<file path="config.mk">
export PLATFORM = asap7
export DESIGN_NAME = uart_tx_arb
export DESIGN_NICKNAME = d
export VERILOG_FILES = /design/src/rtl/uart_tx_arb.sv
export SDC_FILE = /design/constraint.sdc
export NUM_CORES = 1
export LEC_CHECK = 0
export BUFFER_PORTS_ARGS = -buffer_cell BUFx2_ASAP7_75t_R
export CAP_MARGIN = 30
export CORE_MARGIN = 0.75
export CORE_UTILIZATION = 40
export CORNER = TC
export CTS_CLUSTER_DIAMETER = 10
export CTS_CLUSTER_SIZE = 25
export DETAILED_ROUTE_END_ITERATION = 7
export GPL_TIMING_DRIVEN = 1
export PLACE_DENSITY = 0.73
export SYNTH_ARGS = -nofsm -noshare
export SYNTH_HDL_FRONTEND = slang
export SYNTH_SLANG_ARGS = --single-unit
</file>
<file path="constraint.sdc">
# times in ps, capacitances in fF
create_clock -name clk_i -period 330 [get_ports clk_i]
set_input_delay 16.5 -clock clk_i [delete_from_list [all_inputs] [get_ports clk_i]]
set_output_delay 16.5 -clock clk_i [all_outputs]
set_load 3 [all_outputs]
</file>
<file path="src/rtl/uart_tx_arb.sv">
// uart_tx_arb: shares one uart_tx byte transmitter between N_REQ requesters.
//
// A requester that wins arbitration owns the transmitter for a whole frame,
// from its first byte until the byte flagged last is accepted. Winners are
// picked round-robin, starting from the requester after the previous owner.
// Accepted bytes go into a one-byte output register that feeds uart_tx.
// An owner that stops presenting bytes for IDLE_TIMEOUT cycles loses the
// grant, so a stalled peripheral cannot hang the UART.
//
// Ports:
//   clk_i        system clock
//   rst_ni       asynchronous active-low reset
//   req_data_i   requester bytes, requester k on bits [k*DW +: DW]
//   req_valid_i  per-requester byte valid
//   req_last_i   per-requester last byte of frame (qualified by valid)
//   req_ready_o  per-requester byte accepted when valid & ready
//   tx_data_o    byte to uart_tx
//   tx_valid_o   byte valid to uart_tx
//   tx_ready_i   uart_tx can take a byte
//   grant_o      one-hot current owner, zero when idle
//   busy_o       frame locked or a byte still waiting in the output register
//   timeout_o    one-cycle pulse in the cycle a grant is force-released
module uart_tx_arb #(
  parameter int N_REQ        = 4,
  parameter int DW           = 8,
  parameter int IDLE_TIMEOUT = 1024
) (
  input  logic                clk_i,
  input  logic                rst_ni,
  input  logic [N_REQ*DW-1:0] req_data_i,
  input  logic [N_REQ-1:0]    req_valid_i,
  input  logic [N_REQ-1:0]    req_last_i,
  output logic [N_REQ-1:0]    req_ready_o,
  output logic [DW-1:0]       tx_data_o,
  output logic                tx_valid_o,
  input  logic                tx_ready_i,
  output logic [N_REQ-1:0]    grant_o,
  output logic                busy_o,
  output logic                timeout_o
);

  localparam int IW = $clog2(N_REQ);
  localparam int CW = (IDLE_TIMEOUT > 0) ? $clog2(IDLE_TIMEOUT + 1) : 1;
  localparam logic [CW-1:0] TO_LIMIT = CW'(IDLE_TIMEOUT);
  localparam logic [IW-1:0] LAST_IDX = IW'(N_REQ - 1);
  localparam logic [IW:0]   N_WIDE   = (IW + 1)'(N_REQ);

  typedef enum logic {IDLE, LOCKED} state_e;

  state_e            state_q, state_d;
  logic [N_REQ-1:0]  grant_q, grant_d;
  logic [IW-1:0]     owner_q, owner_d;
  logic [IW-1:0]     ptr_q, ptr_d;
  logic [CW-1:0]     idle_cnt_q, idle_cnt_d;
  logic [DW-1:0]     tx_data_q, tx_data_d;
  logic              tx_valid_q, tx_valid_d;

  logic [IW:0]       cand;
  logic [IW-1:0]     sel_idx;
  logic              sel_found;
  logic [IW-1:0]     next_owner;
  logic [DW-1:0]     owner_data;
  logic              owner_valid;
  logic              owner_last;
  logic              slot_free;
  logic              accept;
  logic              timeout;

  assign owner_data  = req_data_i[owner_q*DW +: DW];
  assign owner_valid = req_valid_i[owner_q];
  assign owner_last  = req_last_i[owner_q];
  assign next_owner  = (owner_q == LAST_IDX) ? '0 : owner_q + 1'b1;

  // The output register can take a new byte when empty or draining this cycle.
  assign slot_free   = !tx_valid_q || tx_ready_i;
  assign accept      = (state_q == LOCKED) && owner_valid && slot_free;
  assign timeout     = (IDLE_TIMEOUT > 0) && (state_q == LOCKED) &&
                       (idle_cnt_q == TO_LIMIT);

  // Round-robin search: first valid requester at ptr, ptr+1, ... wrapping.
  always_comb begin
    sel_found = 1'b0;
    sel_idx   = '0;
    cand      = '0;
    for (int i = 0; i < N_REQ; i++) begin
      cand = {1'b0, ptr_q} + (IW + 1)'(i);
      if (cand >= N_WIDE) cand = cand - N_WIDE;
      if (!sel_found && req_valid_i[cand[IW-1:0]]) begin
        sel_found = 1'b1;
        sel_idx   = cand[IW-1:0];
      end
    end
  end

  // Only the owner ever sees ready; everyone else is held off.
  always_comb begin
    req_ready_o = '0;
    if (state_q == LOCKED) req_ready_o[owner_q] = slot_free;
  end

  // Next-state, grant, pointer, idle counter and output register.
  always_comb begin
    state_d    = state_q;
    grant_d    = grant_q;
    owner_d    = owner_q;
    ptr_d      = ptr_q;
    idle_cnt_d = idle_cnt_q;
    tx_valid_d = tx_valid_q;
    tx_data_d  = tx_data_q;

    // Drain and accept in the same cycle leaves the register full with the new byte.
    if (tx_valid_q && tx_ready_i) tx_valid_d = 1'b0;
    if (accept) begin
      tx_valid_d = 1'b1;
      tx_data_d  = owner_data;
    end

    case (state_q)
      IDLE: begin
        idle_cnt_d = '0;
        if (sel_found) begin
          state_d = LOCKED;
          owner_d = sel_idx;
          grant_d = N_REQ'(1) << sel_idx;
        end
      end
      LOCKED: begin
        // A byte still in the output register keeps draining after release.
        if (timeout || (accept && owner_last)) begin
          state_d    = IDLE;
          grant_d    = '0;
          ptr_d      = next_owner;
          idle_cnt_d = '0;
        end else if (owner_valid) begin
          idle_cnt_d = '0;
        end else if (IDLE_TIMEOUT > 0) begin
          idle_cnt_d = idle_cnt_q + 1'b1;
        end
      end
      default: state_d = IDLE;
    endcase
  end

  // State registers; reset drops any byte sitting in the output register.
  always_ff @(posedge clk_i or negedge rst_ni) begin
    if (!rst_ni) begin
      state_q    <= IDLE;
      grant_q    <= '0;
      owner_q    <= '0;
      ptr_q      <= '0;
      idle_cnt_q <= '0;
      tx_valid_q <= 1'b0;
      tx_data_q  <= '0;
    end else begin
      state_q    <= state_d;
      grant_q    <= grant_d;
      owner_q    <= owner_d;
      ptr_q      <= ptr_d;
      idle_cnt_q <= idle_cnt_d;
      tx_valid_q <= tx_valid_d;
      tx_data_q  <= tx_data_d;
    end
  end

  assign grant_o    = grant_q;
  assign tx_valid_o = tx_valid_q;
  assign tx_data_o  = tx_data_q;
  assign busy_o     = (state_q == LOCKED) || tx_valid_q;
  assign timeout_o  = timeout;

endmodule

</file>
<file path="asap7_excerpts/config.mk">
# Excerpt of asap7/config.mk
# A value set with ?= is a default, which the design's own settings replace.
export DONT_USE_CELLS          = *x1p*_ASAP7* *xp*_ASAP7*
export DONT_USE_CELLS          += SDF* ICG*
export IO_PLACER_H             ?= M4
export IO_PLACER_V             ?= M5
export MIN_ROUTING_LAYER       ?= M2
export MIN_CLK_ROUTING_LAYER   ?= M4
export MAX_ROUTING_LAYER       ?= M7
</file>
<file path="asap7_excerpts/tech.lef">
# Excerpt of asap7/lef/asap7_tech_1x_201209.lef
LAYER M1
  TYPE ROUTING ;
  DIRECTION VERTICAL ;
  PITCH 0.036 ;
  WIDTH 0.018 ;
END M1
LAYER M2
  TYPE ROUTING ;
  DIRECTION HORIZONTAL ;
  WIDTH 0.018 ;
  PITCH 0.045 0.036 ;
END M2
LAYER M3
  TYPE ROUTING ;
  DIRECTION VERTICAL ;
  PITCH 0.036 ;
  WIDTH 0.018 ;
END M3
LAYER M4
  TYPE ROUTING ;
  DIRECTION HORIZONTAL ;
  PITCH 0.048 ;
  WIDTH 0.024 ;
END M4
LAYER M5
  TYPE ROUTING ;
  DIRECTION VERTICAL ;
  PITCH 0.048 ;
  WIDTH 0.024 ;
END M5
LAYER M6
  TYPE ROUTING ;
  DIRECTION HORIZONTAL ;
  PITCH 0.064 ;
  WIDTH 0.032 ;
END M6
LAYER M7
  TYPE ROUTING ;
  DIRECTION VERTICAL ;
  PITCH 0.064 ;
  WIDTH 0.032 ;
  TYPE ROUTING ;
  DIRECTION VERTICAL ;
END M7
# Excerpt of asap7/lef/asap7sc7p5t_28_R_1x_220121a.lef
SITE asap7sc7p5t
  CLASS CORE ;
  SIZE 0.054 BY 0.270 ;
END asap7sc7p5t
</file>
<file path="asap7_excerpts/setRC.tcl">
# Excerpt of asap7/setRC.tcl
# kohm/um and fF/um, for estimates until the routed wires are extracted.
set_layer_rc -layer M2 -resistance 4.62311E-02 -capacitance 1.84542E-01
set_layer_rc -layer M3 -resistance 3.63251E-02 -capacitance 1.53955E-01
set_layer_rc -layer M4 -resistance 2.03083E-02 -capacitance 1.89434E-01
set_layer_rc -layer M5 -resistance 1.93005E-02 -capacitance 1.71593E-01
set_layer_rc -layer M6 -resistance 1.18619E-02 -capacitance 1.76146E-01
set_layer_rc -layer M7 -resistance 1.25311E-02 -capacitance 1.47030E-01
set_wire_rc -signal -resistance 3.23151E-02 -capacitance 1.73323E-01
set_wire_rc -clock -resistance 5.13971E-02 -capacitance 1.44549E-01
</file>
<file path="asap7_excerpts/cells.lib">
/* An excerpt, not the whole library; the values are those that the flow read. It holds, for a
   selection of cell families, the type with the most total area after synthesis of run 1. It also
   covers part of the worst setup path after synthesis of run 1. Some of that path's arcs have their
   delay table, in full. Of an arc's conditions, only those that set its delay on the path are kept.
   The other tables are samples, cut to their first index points. All files have the units and
   conditions of the first. Everything else is left out. */
/* asap7/lib/NLDM/asap7sc7p5t_OA_RVT_TT_nldm_211120.lib.gz */
library (asap7sc7p5t_OA_RVT_TT_nldm_211120) {
  delay_model : table_lookup;
  capacitive_load_unit (1,ff);
  leakage_power_unit : "1pW";
  time_unit : "1ps";
  voltage_unit : "1V";
  nom_temperature : 25;
  nom_voltage : 0.7;
  operating_conditions (PVT_0P7V_25C) {
    process : 1;
    temperature : 25;
    voltage : 0.7;
  }
  cell (OA211x2_ASAP7_75t_R) {
    area : 0.11664;
    leakage_power () {
      value : 158.446;
    }
    pin (Y) {
      direction : output;
      function : "(A1 * B * C) + (A2 * B * C)";
    }
    pin (A1) {
      direction : input;
      capacitance : 0.488092;
      rise_capacitance : 0.483123;
      fall_capacitance : 0.488092;
    }
    pin (A2) {
      direction : input;
      capacitance : 0.516908;
      rise_capacitance : 0.516651;
      fall_capacitance : 0.516908;
    }
    pin (B) {
      direction : input;
      capacitance : 0.393812;
      rise_capacitance : 0.393812;
      fall_capacitance : 0.387549;
    }
    pin (C) {
      direction : input;
      capacitance : 0.404454;
      rise_capacitance : 0.404454;
      fall_capacitance : 0.395856;
    }
  }
}
/* asap7/lib/NLDM/asap7sc7p5t_SEQ_RVT_TT_nldm_220123.lib */
library (asap7sc7p5t_SEQ_RVT_TT_nldm_220123) {
  power_lut_template (passive_power_template_7x1) {
    variable_1 : input_transition_time;
  }
  cell (DFFASRHQNx1_ASAP7_75t_R) {
    area : 0.37908;
    leakage_power () {
      value : 288.555;
    }
    pin (QN) {
      direction : output;
      function : "IQN";
    }
    pin (CLK) {
      direction : input;
      capacitance : 0.462899;
      rise_capacitance : 0.462899;
      fall_capacitance : 0.461096;
      internal_power () {
        when : "(!D * !RESETN * !SETN * !QN)";
        rise_power (passive_power_template_7x1) {
          index_1 ("5, 10, 20");
          values ( \
            "0.267014, 0.264108, 0.259228" \
          );
        }
      }
    }
    pin (D) {
      direction : input;
      capacitance : 0.561679;
      rise_capacitance : 0.561679;
      fall_capacitance : 0.558755;
    }
    pin (RESETN) {
      direction : input;
      capacitance : 0.73979;
      rise_capacitance : 0.73979;
      fall_capacitance : 0.737324;
    }
    pin (SETN) {
      direction : input;
      capacitance : 1.07945;
      rise_capacitance : 1.07724;
      fall_capacitance : 1.07945;
    }
    ff (IQN,IQNN) {
      clear : "!SETN";
      clocked_on : "CLK";
      next_state : "!D";
      preset : "!RESETN";
    }
  }
}
/* asap7/lib/NLDM/asap7sc7p5t_SIMPLE_RVT_TT_nldm_211120.lib.gz */
library (asap7sc7p5t_SIMPLE_RVT_TT_nldm_211120) {
  lu_table_template (delay_template_7x7_x1) {
    variable_1 : input_net_transition;
    variable_2 : total_output_net_capacitance;
  }
  cell (AND2x4_ASAP7_75t_R) {
    area : 0.1458;
    pin (Y) {
      direction : output;
      function : "(A * B)";
      timing () {
        related_pin : "B";
        timing_sense : positive_unate;
        timing_type : combinational;
        cell_rise (delay_template_7x7_x1) {
          index_1 ("5, 10, 20, 40, 80, 160, 320");
          index_2 ("2.88, 5.76, 11.52, 23.04, 46.08, 92.16, 184.32");
          values ( \
            "18.6756, 22.2682, 28.5449, 40.2857, 63.2685, 109.031, 200.424", \
            "20.1789, 23.7591, 30.0405, 41.7883, 64.7817, 110.548, 201.936", \
            "23.3771, 26.9482, 33.2286, 44.9868, 67.9941, 113.772, 205.17", \
            "28.2726, 31.9331, 38.3142, 50.109, 73.11, 118.879, 210.289", \
            "34.775, 38.4717, 44.768, 56.6828, 79.77, 125.643, 216.998", \
            "43.2358, 47.1337, 53.5716, 65.3114, 88.4222, 134.665, 225.958", \
            "53.4335, 57.8262, 64.5998, 76.3532, 99.2799, 145.099, 236.736" \
          );
        }
      }
    }
    pin (A) {
      direction : input;
      capacitance : 1.02282;
      rise_capacitance : 1.02282;
      fall_capacitance : 1.00014;
    }
    pin (B) {
      direction : input;
      capacitance : 0.986417;
      rise_capacitance : 0.98545;
      fall_capacitance : 0.986417;
    }
  }
  cell (NAND2x1_ASAP7_75t_R) {
    area : 0.08748;
    leakage_power () {
      value : 91.2355;
    }
    pin (Y) {
      direction : output;
      function : "(!A) + (!B)";
    }
    pin (A) {
      direction : input;
      capacitance : 0.990183;
      rise_capacitance : 0.990183;
      fall_capacitance : 0.953971;
    }
    pin (B) {
      direction : input;
      capacitance : 0.990331;
      rise_capacitance : 0.988843;
      fall_capacitance : 0.990331;
    }
  }
  cell (OR4x1_ASAP7_75t_R) {
    area : 0.10206;
    pin (Y) {
      direction : output;
      function : "(A) + (B) + (C) + (D)";
      timing () {
        related_pin : "D";
        timing_sense : positive_unate;
        timing_type : combinational;
        cell_fall (delay_template_7x7_x1) {
          index_1 ("5, 10, 20, 40, 80, 160, 320");
          index_2 ("0.72, 1.44, 2.88, 5.76, 11.52, 23.04, 46.08");
          values ( \
            "36.674, 40.7448, 47.3437, 58.3922, 78.1093, 115.792, 190.54", \
            "37.6846, 41.7428, 48.3407, 59.393, 79.099, 116.809, 191.546", \
            "39.549, 43.6281, 50.2253, 61.2706, 80.98, 118.685, 193.412", \
            "42.9612, 47.0284, 53.5922, 64.6341, 84.3385, 122.039, 196.768", \
            "47.8582, 52.0525, 58.8766, 70.0989, 89.9795, 127.712, 202.461", \
            "54.7942, 59.236, 66.3184, 77.8726, 98.0583, 136.125, 210.858", \
            "65.7483, 70.5089, 78.165, 90.1969, 110.737, 148.931, 224.166" \
          );
        }
      }
    }
    pin (A) {
      direction : input;
      capacitance : 0.596175;
      rise_capacitance : 0.596175;
      fall_capacitance : 0.592498;
    }
    pin (B) {
      direction : input;
      capacitance : 0.551855;
      rise_capacitance : 0.541074;
      fall_capacitance : 0.551855;
    }
    pin (C) {
      direction : input;
      capacitance : 0.547777;
      rise_capacitance : 0.537029;
      fall_capacitance : 0.547777;
    }
    pin (D) {
      direction : input;
      capacitance : 0.567232;
      rise_capacitance : 0.554792;
      fall_capacitance : 0.567232;
    }
  }
  cell (XNOR2x1_ASAP7_75t_R) {
    area : 0.17496;
    pin (Y) {
      direction : output;
      function : "(A * B) + (!A * !B)";
      timing () {
        related_pin : "B";
        timing_sense : negative_unate;
        timing_type : combinational;
        when : "!A";
        cell_rise (delay_template_7x7_x1) {
          index_1 ("5, 10, 20, 40, 80, 160, 320");
          index_2 ("0.72, 1.44, 2.88, 5.76, 11.52, 23.04, 46.08");
          values ( \
            "10.1242, 13.0372, 18.7106, 29.9087, 52.2029, 96.7051, 185.629", \
            "11.5028, 14.4283, 20.1253, 31.3396, 53.6465, 98.1679, 187.09", \
            "13.9732, 17.0987, 22.7931, 34.0636, 56.2864, 100.843, 189.782", \
            "17.5456, 21.2578, 27.8276, 39.3566, 61.7714, 106.308, 195.071", \
            "22.6463, 27.2954, 35.4204, 49.0913, 72.5696, 117.026, 205.935", \
            "29.7782, 35.7739, 46.3517, 62.8965, 91.4017, 138.868, 228.032", \
            "40.2889, 48.3615, 61.8133, 83.3648, 118.986, 176.064, 270.828" \
          );
        }
      }
    }
    pin (A) {
      direction : input;
      capacitance : 1.51956;
      rise_capacitance : 1.48636;
      fall_capacitance : 1.51956;
    }
    pin (B) {
      direction : input;
      capacitance : 1.51635;
      rise_capacitance : 1.50544;
      fall_capacitance : 1.51635;
    }
  }
}
</file>
Yosys cells after proc, flatten, opt, wreduce, memory -nomap -nowiden
Index checks and enable logic that the tools add are counted.

Bitwise gates (word level): 2. Add/sub/neg operators: 9. Reduce and logical (&&, ||, !) cells: 20. Equal/unequal tests: 4. Muxes and demuxes: 39. $lt $le $gt $ge: 10. Shift-type cells: 2.

Operators by type and width (count): 32-bit by 6-bit indexed part select with 8-bit output (1); 11-bit two-way mux (2); 11-bit case mux with 2 select lines (1); 2-bit two-way mux (9); 2-bit by 3-bit < comparator with 1-bit output, second input constant (5); 1-bit two-way mux (15); 1-bit binary-select mux with 2-bit select (6); 4-bit two-way mux (3); 11-bit by 1-bit adder with 11-bit output, second input constant (1); 11-bit == test, second input constant (1); 3-bit greater-or-equal comparator, second input constant (3); 1-bit logical AND (9); 4-bit case mux with 2 select lines (1); 2-bit by 1-bit subtractor with 2-bit output, second input constant (4); 2-bit by 2-bit adder with 3-bit output, second input constant (2); 2-bit AND reduction (3); 4-bit bitwise AND (1); 1-bit zero test (4); 1-bit by 2-bit << shifter with 4-bit output, first input constant (1); 2-bit by 1-bit adder with 3-bit output, second input constant (1); 2-bit by 3-bit greater-or-equal comparator with 1-bit output, second input constant (1); 1-bit logical OR (3); 2-bit by 1-bit adder with 2-bit output, second input constant (1); 1-bit demux with 2-bit select (1); 7 further kinds (7).

Word-level logic and storage cells: 93. Flip-flop bits (word level): 29.

Logic depth before layout (Yosys ltp)
Gate-level depths: netlist of run 1.

Depth in word-level cells: 17. Depth in mapped cells: 7. Gate-level depth less buffers: 5.

Worst setup path after synthesis of run 1
Ideal clock, no wire load.

Kind: register -> register. Start: register idle_cnt_q[0]. End: register idle_cnt_q[10]. Slack: 50.0 ps. Stages on the path, launching flop included: 6. Period minus slack after synthesis: 280.0 ps. Data arrival time: 261.5 ps. Path through: DFFASRHQNx1 > OR5x1 > OR4x1 > OR3x1 > XNOR2x1 > AND2x4.

Longest elaborated chain between the ends: 5. Elaborated cells between the ends (all ways): 7. Classes of those cells: add/sub: 1; eq/ne: 1; mux: 3; reduce/logical: 2.

Ends and longest elaborated chain: from (decl) (line 54) `logic [CW-1:0] idle_cnt_q, idle_cnt_d;`; from (signal assigned) (line 159) `idle_cnt_q <= idle_cnt_d;`; branches (longest 3 deep; another with 11-bit by 1-bit adder with 11-bit output); 11-bit two-way mux (*) (line 129) `if (timeout || (accept && owner_last)) begin`; 11-bit case mux with 2 select lines (*) (line 118) `case (state_q)`; via idle_cnt_d[10] (line 54).

Mark *: on every way through the listed nets, which the timed path passes. A chain may end at the register's enable or synchronous reset.

Worst setup path in the final report of run 1
Start: register owner_q[0]. End: register ptr_q[1].

Longest elaborated chain between the ends: 7. Elaborated cells between the ends (all ways): 12. Classes of those cells: add/sub: 1; eq/ne: 1; mux: 5; reduce/logical: 5.

Ends and longest elaborated chain: from (decl) (line 52) `logic [IW-1:0] owner_q, owner_d;`; from (signal assigned) (line 157) `owner_q <= owner_d;`; 1-bit binary-select mux with 2-bit select (line 70) `assign owner_valid = req_valid_i[owner_q];`; 1-bit two-way mux (implied by the code) (line 70); 1-bit logical AND (2 in series) (line 76) `assign accept = (state_q == LOCKED) && owner_valid && slot_free;`; 1-bit logical AND (line 129); 1-bit logical OR (line 129); 2-bit AND reduction (no source line); to (signal assigned) (line 158) `ptr_q <= ptr_d;`; to (decl) (line 53) `logic [IW-1:0] ptr_q, ptr_d;`.

Parallel ways exist; a longest one is shown, timed or not. The select of a mux whose other input is x is not followed.

The excerpt's cells in the synthesized netlist of run 1
Cells by type: DFFASRHQNx1 (count 29, total area 10.993 sq um); NAND2x1 (count 31, total area 2.712 sq um); OA211x2 (count 21, total area 2.449 sq um); OR4x1 (count 2, total area 0.204 sq um); XNOR2x1 (count 1, total area 0.175 sq um); AND2x4 (count 1, total area 0.146 sq um); types not in the excerpt (21) (count 125, total area 10.046 sq um); total (count 210, total area 26.725 sq um).

Worst setup path after synthesis of run 1, arc by arc
Ideal clock, no wire load.

Kind: register -> register. Launch clock arrival: 0.0 ps.

Arcs: DFFASRHQNx1 (timing arc CLK to QN, transitions rise to fall, input transition 0.0 ps, fanout 6, load capacitance 4.04 fF, arc delay 70.9 ps); OR5x1 (timing arc E to Y, transitions fall to fall, input transition 45.5 ps, fanout 5, load capacitance 3.17 fF, arc delay 65.4 ps); OR4x1 (timing arc D to Y, transitions fall to fall, input transition 33.5 ps, fanout 4, load capacitance 2.60 fF, arc delay 51.2 ps); OR3x1 (timing arc C to Y, transitions fall to fall, input transition 27.1 ps, fanout 2, load capacitance 2.06 fF, arc delay 38.6 ps); XNOR2x1 (timing arc B to Y, transitions fall to rise, input transition 21.2 ps, fanout 1, load capacitance 0.99 fF, arc delay 15.4 ps); AND2x4 (timing arc B to Y, transitions rise to rise, input transition 18.4 ps, fanout 1, load capacitance 0.56 fF, arc delay 20.0 ps).

Data arrival time: 261.5 ps. Required time: 311.5 ps. Slack: 50.0 ps.

==> results of run 1 <==
## placed cells by master, fill, tap and decap left out, types with 4 or more instances in the layout
cell type and n:
AND3x1 13, AO21x1 5, AO32x1 4, BUFx2 71, BUFx3 6, DFFASRHQNx1 29, INVx1 40, NAND2x1 31
OA211x2 21, OAI21x1 12, OR2x2 5, OR3x1 13, TIEHIx1 29
## worst max-delay path, stage by stage (launching register included)
cell and delay (ps):
DFFASRHQNx1 80, BUFx10 42, NAND2x1 13, OA211x2 35, OR5x1 60, NAND2x1 28
AO21x1 23
## cell type report
type / instances / area share, %
well taps: 60 / 4.94
multi-input cells: 129 / 37.0
inverters: 41 / 5.11
repair buffers: 73 / 15.7
clock buffers: 8 / 2.60
flip-flops and latches: 29 / 31.1
tie cells: 29 / 3.58
## Yosys cell counts
cell type,count
AND4x1,3
OAI21x1,12
AND3x1,13
NAND2x1,31
AND2x4,1
OR4x1,2
AO21x1,5
BUFx2,7
BUFx3,3
OA21x2,3
INVx1,40
OA211x2,21
AOI21x1,1
AO32x1,4
TIEHIx1,1
OR3x1,13
XNOR2x1,1
AOI22x1,1
NOR2x1,3
DFFASRHQNx1,29
AO221x1,2
OR5x1,2
OR2x2,5
INVx2,1
XOR2x2,2
AND2x2,3
NAND3x1,1
## metal layers
metal	up-vias	track usage [%]	wire (um)
M4	43	2.52	40
M3	125	15.5	265
M7	-	0	0
M6	0	0	0
M2	1119	15.7	191
M5	0	3.15	27
M1	868	-	-
## how the worst max path moves through the flow
stage	slack [ps]	to	startpoint	cells past startpoint
detailed placement	32	ptr_q[1]$_DFFE_PN0P_	owner_q[0]$_DFFE_PN0P_	6
CTS	28	ptr_q[1]$_DFFE_PN0P_	owner_q[0]$_DFFE_PN0P_	6
global placement	39	grant_o[3]$_DFFE_PN0P_	owner_q[0]$_DFFE_PN0P_	6
floorplan	50	idle_cnt_q[10]$_DFF_PN0_	idle_cnt_q[0]$_DFF_PN0_	5
global route	15	ptr_q[1]$_DFFE_PN0P_	owner_q[0]$_DFFE_PN0P_	6
finish	19	ptr_q[1]$_DFFE_PN0P_	owner_q[0]$_DFFE_PN0P_	6
## through the flow
step,hold WS [ps],area (um2)
2_1_floorplan,-4.66,27.9
3_3_place_gp,41.9,34.1
3_5_place_dp,41.7,34.1
4_1_cts,2.82,35.4
5_1_grt,1.95,35.4
6_report,1.91,35.4
## registers in the layout (all words and copies together), names as in the netlist
register	count
state_q	1
ptr_q	2
tx_data_o	8
tx_valid_o	1
owner_q	2
grant_o	4
idle_cnt_q	11
## cell families after synthesis
logic type	after synthesis	synth area share (%)
xor+xnor	3	1.85
flops	29	41.1
other cells	1	0.164
buf+inv	51	9.66
compound gates	49	21.0
simple gates	77	26.2
## power by group through the flow
stage / sequential (mW) / clock, mW / combinational [mW]
6_report: 0.166 / 0.0833 / 0.356
5_1_grt: 0.168 / 0.0874 / 0.375
3_5_place_dp: 0.169 / 0 / 0.356
4_1_cts: 0.166 / 0.0837 / 0.358
3_3_place_gp: 0.168 / 0 / 0.354
2_1_floorplan: 0.164 / 0 / 0.287
==> metrics.cfg, run 1 <==
[logic_synthesis]
netlist_top_cells_area = DFFASRHQNx1 (41%), NAND2x1 (10%), OA211x2 (9.2%)
synth.top_cell.area_share_pct = 41.1
ys_types = 27
ys_seq_area_share_pct = 41.1
syn_inst = 210
netlist_area_um2 = 26.7
synth.largest_area_cell = DFFASRHQNx1
ys_warn_count = 1
ys_seq_elements = 29
avgSynthCellArea_um2 = 0.127

[setup_path]
worst-r2r-setup-slack_ps = 19
worstReg2RegEnd = ptr_q[1]$_DFFE_PN0P_
worstPathRequired_ps = 364
cp.arrival_ps = 345
critPathLaunchType = flop
cp_max_fo = 41
reg2reg_from = owner_q[0]$_DFFE_PN0P_
r2r_cells = 6
worstSetupEndpointType = flop
critPathKind = reg -> reg

[final_layout]
final_nets = 351
finalCoreUtilization_pct = 53.6
register_area_um2 = 11.0
n_fill_cell = 374
antenna_cells = 0
stdcell_count = 369
area_delta_synth_final_pct = 32.4
multi_input_area_um2 = 13.1
drive_gt1_share_pct = 37.9

[clock_tree]
clkSlewWorstSetupHoldPaths_ps = 28
clock_path_buffers = 2
cts_hold_buffers = 5
cts.sinks = 29
cts_setup_buffers = 0
cts-root-buf = BUFx2
cts_resized = 0
cts_buffers = 5
cts_tree = done
htree_num_levels = 2
clock_latency_ps = 50

[pwr]
p_total_uw = 604
ir_drop_uv = 4440
p_comb_share_pct = 58.8
cellPowerDensity_nw_per_um2 = 17100
p_clk_share_pct = 13.8
netSwitchingFraction_pct = 41.6
p_int_uw = 353
seq_power_share_pct = 27.4
p_leak_nw = 24.0
p_switching_uw = 251

[min_path]
hold_class = in -> async

[global_route]
grt_pass1_vias = 2169
overflow = 0
grt_usage_pct = 7.55
grt_pass1_wl_um = 882
grt_start_max_net_pins = 42

[sta]
fmax_mhz = 3210
final.period_utilization_pct = 94.3
setup_violations = 0
min_period_ps = 311
worst_pin_slew_ps = 85.1
finClkSkew_ps = 4.65
relSlewSlack_pct = 73.4
tns_ps = 0
hold_viol = 0
rsz0062_at_grt = false
slew_viol_final = 0
finalWorstSetupSlack_ps = 18.8

[route]
detail_route.drc_violations = 0
drtAntennaViolNets = 0
drt-initial-drc-count = 72
route.final.wire_length_um = 525
routedWlPerCell_um = 1.42
viasPerCell = 5.84
num_vias = 2155
firstDrtPassIters = 4

[die]
dieArea_um2 = 93.6
die_y_um = 9.67
rows = 30
die_w_um = 9.67
initial_core_util_pct = 40.5
core_area_um2 = 66.0
ios = 62

[placed_design]
post-place-ws_ps = 32.1
dpl.hpwl_um = 422
gp_congestion = 0.595
numPlacedInstances = 356
portBuffers = 61

[run_status]
status = finished, final reports clean

[job]
maxCapViolCount = 0

Note: power is estimated with default switching activity, not from simulation.
==> run 2: changes to the inputs <==
--- a/config.mk
+++ b/config.mk
@@ -7,6 +7,8 @@
 export LEC_CHECK = 0
 export BUFFER_PORTS_ARGS = -buffer_cell BUFx2_ASAP7_75t_R
 export CAP_MARGIN = 30
+export CELL_PAD_IN_SITES_DETAIL_PLACEMENT = 0
+export CELL_PAD_IN_SITES_GLOBAL_PLACEMENT = 1
 export CORE_MARGIN = 0.75
 export CORE_UTILIZATION = 40
 export CORNER = TC
@@ -14,7 +16,7 @@
 export CTS_CLUSTER_SIZE = 25
 export DETAILED_ROUTE_END_ITERATION = 7
 export GPL_TIMING_DRIVEN = 1
-export PLACE_DENSITY = 0.73
+export PLACE_DENSITY = 0.89
 export SYNTH_ARGS = -nofsm -noshare
 export SYNTH_HDL_FRONTEND = slang
 export SYNTH_SLANG_ARGS = --single-unit
==> run 2 against run 1 <==
Via count unchanged. Design area down 0.29%. Critical path depth down 1. Die area stayed put. Clock power is 5.3% lower. Count of clock-buffer cells in the layout did not move. Worst hold slack improved by 5.4 ps. Worst setup slack better by 13 ps. Critical endpoint is now tx_valid_o$_DFFE_PN0P_.
==> metrics.cfg, run 2 (same netlist as run 1, synthesis figures left out) <==
[clock_tree]
cts_resized = 0
cts_buffers = 5
clock_latency_ps = 50
clkSlewWorstSetupHoldPaths_ps = 27
clock_path_buffers = 2
cts_setup_buffers = 0
cts_hold_buffers = 5
cts-root-buf = BUFx2
cts_tree = done
cts.sinks = 29
htree_num_levels = 2

[final_layout]
register_area_um2 = 11.0
largest_reg_flops = 11
final_cell_mix = BUFx2 (72), INVx1 (40), NAND2x1 (31)
drive_gt1_share_pct = 38.1
n_fill_cell = 387
finalCoreUtilization_pct = 53.4
largest-register = idle_cnt_q
antenna_cells = 0
area_delta_synth_final_pct = 32.0
final_nets = 352
multi_input_area_um2 = 13.1
layout_commonest_cell = BUFx2

[die]
die_y_um = 9.67
dieArea_um2 = 93.6
die_w_um = 9.67
ios = 62
rows = 30
core_area_um2 = 66.0
initial_core_util_pct = 40.5

[sta]
rsz0062_at_grt = false
finClkSkew_ps = 3.72
setup_violations = 0
final.period_utilization_pct = 90.5
hold_slack_ps = 7.30
finalWorstSetupSlack_ps = 31.5
tns_ps = 0
slew_viol_final = 0
hold_viol = 0
fmax_mhz = 3350
relSlewSlack_pct = 67.9
min_period_ps = 299
worst_pin_slew_ps = 103

[setup_path]
worst-r2r-setup-slack_ps = 31
crit_buf_inv = 1
critPathKind = reg -> reg
endpoint = tx_valid_o$_DFFE_PN0P_
cp-startpoint = owner_q[0]$_DFFE_PN0P_
worstSetupEndpointType = flop
reg2reg_from = owner_q[0]$_DFFE_PN0P_
critPathLaunchType = flop
cp_max_fo = 12
cp_top_family = flip-flops
critPathMaxStageDelay_ps = 103
crit_path_cell_trace = NAND2x1, OA211x2, OR3x1, INVx2, OR2x2
worst-path-stages = 5
cp.arrival_ps = 332
r2r_cells = 5
slowest_stage = DFFASRHQNx1
worstReg2RegEnd = tx_valid_o$_DFFE_PN0P_
worstPathRequired_ps = 363

[route]
viasPerCell = 5.82
wl_m2_um = 195
drt-initial-drc-count = 24
route.m3.wl_um = 248
firstDrtPassIters = 3
num_vias = 2155
route.final.wire_length_um = 527
wl_m4_um = 56
detail_route.drc_violations = 0
routedWlPerCell_um = 1.42
drtAntennaViolNets = 0

[pwr]
ir_drop_uv = 4010
cellPowerDensity_nw_per_um2 = 17000
p_leak_nw = 23.7

[placed_design]
post-place-ws_ps = 35.8
dpl.hpwl_um = 426
gp_congestion = 0.541
portBuffers = 61

[global_route]
grt_usage_pct = 7.49
grt_start_max_net_pins = 24
grt_pass1_wl_um = 881
grt_pass1_vias = 2075
overflow = 0

[run_status]
status = finished, final reports clean

[min_path]
hold_class = in -> async

[job]
maxCapViolCount = 0

## run 2: tightest hold or removal path: cells and delay by family
| family | cells | cell delay [ps] |
|---|---|---|
| buf+inv | 3 | 76 |
## run 2: routing by layer
layer	vias to the layer above	GRT usage [%]	part of all wire, %
M5	0	2.59	4.9
M6	0	0	0
M3	136	14.2	47
M1	870	-	-
M2	1110	16.8	37
M7	-	0	0
M4	39	3.20	11
## run 2: worst min path at each step
| stage | from | slack (ps) | to | cells past startpoint |
|---|---|---|---|---|
| after floorplan | rst_ni | -5 | grant_o[0]$_DFFE_PN0P_ | 0 |
| after global placement | rst_ni | 42 | grant_o[0]$_DFFE_PN0P_ | 1 |
| after detailed placement | rst_ni | 43 | grant_o[0]$_DFFE_PN0P_ | 1 |
| after CTS | rst_ni | 8 | idle_cnt_q[4]$_DFF_PN0_ | 3 |
| after global routing | rst_ni | 7 | idle_cnt_q[6]$_DFF_PN0_ | 3 |
| final | rst_ni | 7 | idle_cnt_q[6]$_DFF_PN0_ | 3 |
## run 2: stage by stage
step | std cells | area [um2] | power (mW)
after detailed placement | 357 | 34.1 | 0.522
after global routing | 370 | 35.3 | 0.625
after CTS | 370 | 35.3 | 0.601
after global placement | 357 | 34.1 | 0.520
final | 370 | 35.3 | 0.598
after floorplan | 238 | 27.9 | 0.451
## run 2: power breakdown
| group | internal, mW | switching, mW | total, mW |
|---|---|---|---|
| Sequential | 0.137 | 0.0325 | 0.170 |
| Clock | 0.0435 | 0.0353 | 0.0789 |
| Combinational | 0.165 | 0.184 | 0.350 |
| Total | 0.346 | 0.252 | 0.598 |
## run 2: area by class of cell
cell class              count  area share [%]
multi-input cells         129            37.1
flip-flops and latches     29            31.2
repair buffers             74            15.6
inverters                  41            5.12
well taps                  60            4.96
tie cells                  29            3.60
clock buffers               8            2.40
==> run 3: changes to the inputs <==
--- a/config.mk
+++ b/config.mk
@@ -9,7 +9,7 @@
 export CAP_MARGIN = 30
 export CELL_PAD_IN_SITES_DETAIL_PLACEMENT = 0
 export CELL_PAD_IN_SITES_GLOBAL_PLACEMENT = 1
-export CORE_MARGIN = 0.75
+export CORE_MARGIN = 1
 export CORE_UTILIZATION = 40
 export CORNER = TC
 export CTS_CLUSTER_DIAMETER = 10
==> run 3 against run 2 <==
Cell count shrank 0.81%. Clock power shrank 16%. Flip-flop and latch count did not move. Critical path depth fell by 1. Via count grew 2.6%. Highest routed layer unchanged. Design area is 0.91% lower. Largest power group unchanged. Clock skew up 2.0 ps. Fmax decreased by 3.3%. Worst hold slack gained 2.4 ps. Count of clock-buffer cells in the layout fell by 1.
==> metrics.cfg, run 3 (same netlist as run 1, synthesis figures left out) <==
[final_layout]
largest-register = idle_cnt_q
drive_gt1_share_pct = 37.9
final_cell_mix = BUFx2 (73), INVx1 (40), NAND2x1 (31)
stdcell_count = 367
final_nets = 351
antenna_cells = 0
area_delta_synth_final_pct = 30.8
largest_reg_flops = 11
n_fill_cell = 346
layout_commonest_cell = BUFx2

[job]
maxCapViolCount = 0

[sta]
final.period_utilization_pct = 93.5
slew_viol_final = 0
tns_ps = 0
min_period_ps = 309
relSlewSlack_pct = 70.2
hold_viol = 0
worst_pin_slew_ps = 95.4
finalWorstSetupSlack_ps = 21.4
rsz0062_at_grt = false
setup_violations = 0
finClkSkew_ps = 5.76
fmax_mhz = 3240

[pwr]
p_comb_share_pct = 59.7
cellPowerDensity_nw_per_um2 = 16600
p_leak_nw = 23.3
p_switching_uw = 252
seq_power_share_pct = 28.9
netSwitchingFraction_pct = 43.4
p_total_uw = 581
ir_drop_uv = 3490
p_int_uw = 329
p_clk_share_pct = 11.4

[run_status]
status = finished, final reports clean

[setup_path]
worstPathRequired_ps = 314
critPathLaunchType = flop
worstSetupEndpointType = output pin
cp.arrival_ps = 292
cp_max_fo = 35
worst-r2r-setup-slack_ps = 32
critPathKind = reg -> out

[clock_tree]
cts-root-buf = BUFx2
htree_num_levels = 2
cts.sinks = 29
cts_buffers = 5
cts_setup_buffers = 0
clock_path_buffers = 2
clock_latency_ps = 51
clkSlewWorstSetupHoldPaths_ps = 31
cts_tree = done

[die]
rows = 29
core_area_um2 = 63.4
ios = 62
dieArea_um2 = 103
die_y_um = 10.2
die_w_um = 10.2
initial_core_util_pct = 42.1

[global_route]
overflow = 0
grt_pass1_vias = 2081
grt_start_max_net_pins = 36
grt_usage_pct = 7.03
grt_pass1_wl_um = 905

[placed_design]
post-place-ws_ps = 39.6
portBuffers = 61
gp_congestion = 0.549
dpl.hpwl_um = 448
numPlacedInstances = 353

[route]
firstDrtPassIters = 3
viasPerCell = 6.02
drt-initial-drc-count = 57
routedWlPerCell_um = 1.50
drtAntennaViolNets = 0
detail_route.drc_violations = 0
num_vias = 2211
route.final.wire_length_um = 552

[min_path]
hold_class = in -> reg

## run 3: routing by layer
layer	global-route usage [%]	wire length, um
M2	15.5	194
M3	12.6	248
M4	3.06	68
M5	3.74	40
M6	0	0
M7	0	0
## run 3: layout make-up
type / count / area, um2 / area share (%)
Multi-Input combinational cell: 129 / 13.1 / 37.5
Sequential cell: 29 / 11.0 / 31.4
Timing Repair Buffer: 73 / 5.41 / 15.5
Inverter: 41 / 1.81 / 5.17
Tap cell: 58 / 1.69 / 4.84
Tie cell: 29 / 1.27 / 3.63
Clock buffer: 7 / 0.612 / 1.75
Clock inverter: 1 / 0.0729 / 0.209
## run 3: worst max-delay path, stage by stage, from the launching register on
cell	delay [ps]
DFFASRHQNx1	100
BUFx3	64
OR3x1	43
INVx1	10
BUFx2	23
## run 3: path summary, 6_finish.rpt
| kind | from | endpoint | cells past startpoint |
|---|---|---|---|
| min in group asynchronous | rst_ni | idle_cnt_q[8]$_DFF_PN0_ | 4 |
| max | owner_q[0]$_DFFE_PN0P_ | req_ready_o[3] | 4 |
| max in group asynchronous | rst_ni | idle_cnt_q[9]$_DFF_PN0_ | 5 |
| max reg2reg | owner_q[0]$_DFFE_PN0P_ | tx_valid_o$_DFFE_PN0P_ | 5 |
| min reg2reg | tx_data_o[1]$_DFFE_PN0P_ | tx_data_o[1]$_DFFE_PN0P_ | 1 |
| min | req_valid_i[3] | grant_o[1]$_DFFE_PN0P_ | 4 |
## run 3: through the flow
stage | utilization [%] | hold WS (ps) | area, um2
after floorplan | - | -4.66 | 27.9
after global placement | 53.4 | 41.8 | 33.8
after detailed placement | 53.4 | 42.2 | 33.8
after CTS | 55.1 | 8.63 | 35.0
after global routing | 55.1 | 9.05 | 35.0
final | 55.1 | 9.71 | 35.0
## run 3: power by group through the flow
stage	combinational, mW	sequential [mW]	clock [mW]
after detailed placement	0.347	0.171	0
after global routing	0.366	0.171	0.0695
after CTS	0.349	0.168	0.0663
final	0.347	0.168	0.0661
after floorplan	0.287	0.164	0
after global placement	0.345	0.170	0
## run 3: repair_timing
action / CTS / global route
hold endpoints to repair: 32 / 0
hold buffers: 6 / 0
gates resized for setup: 0 / 0
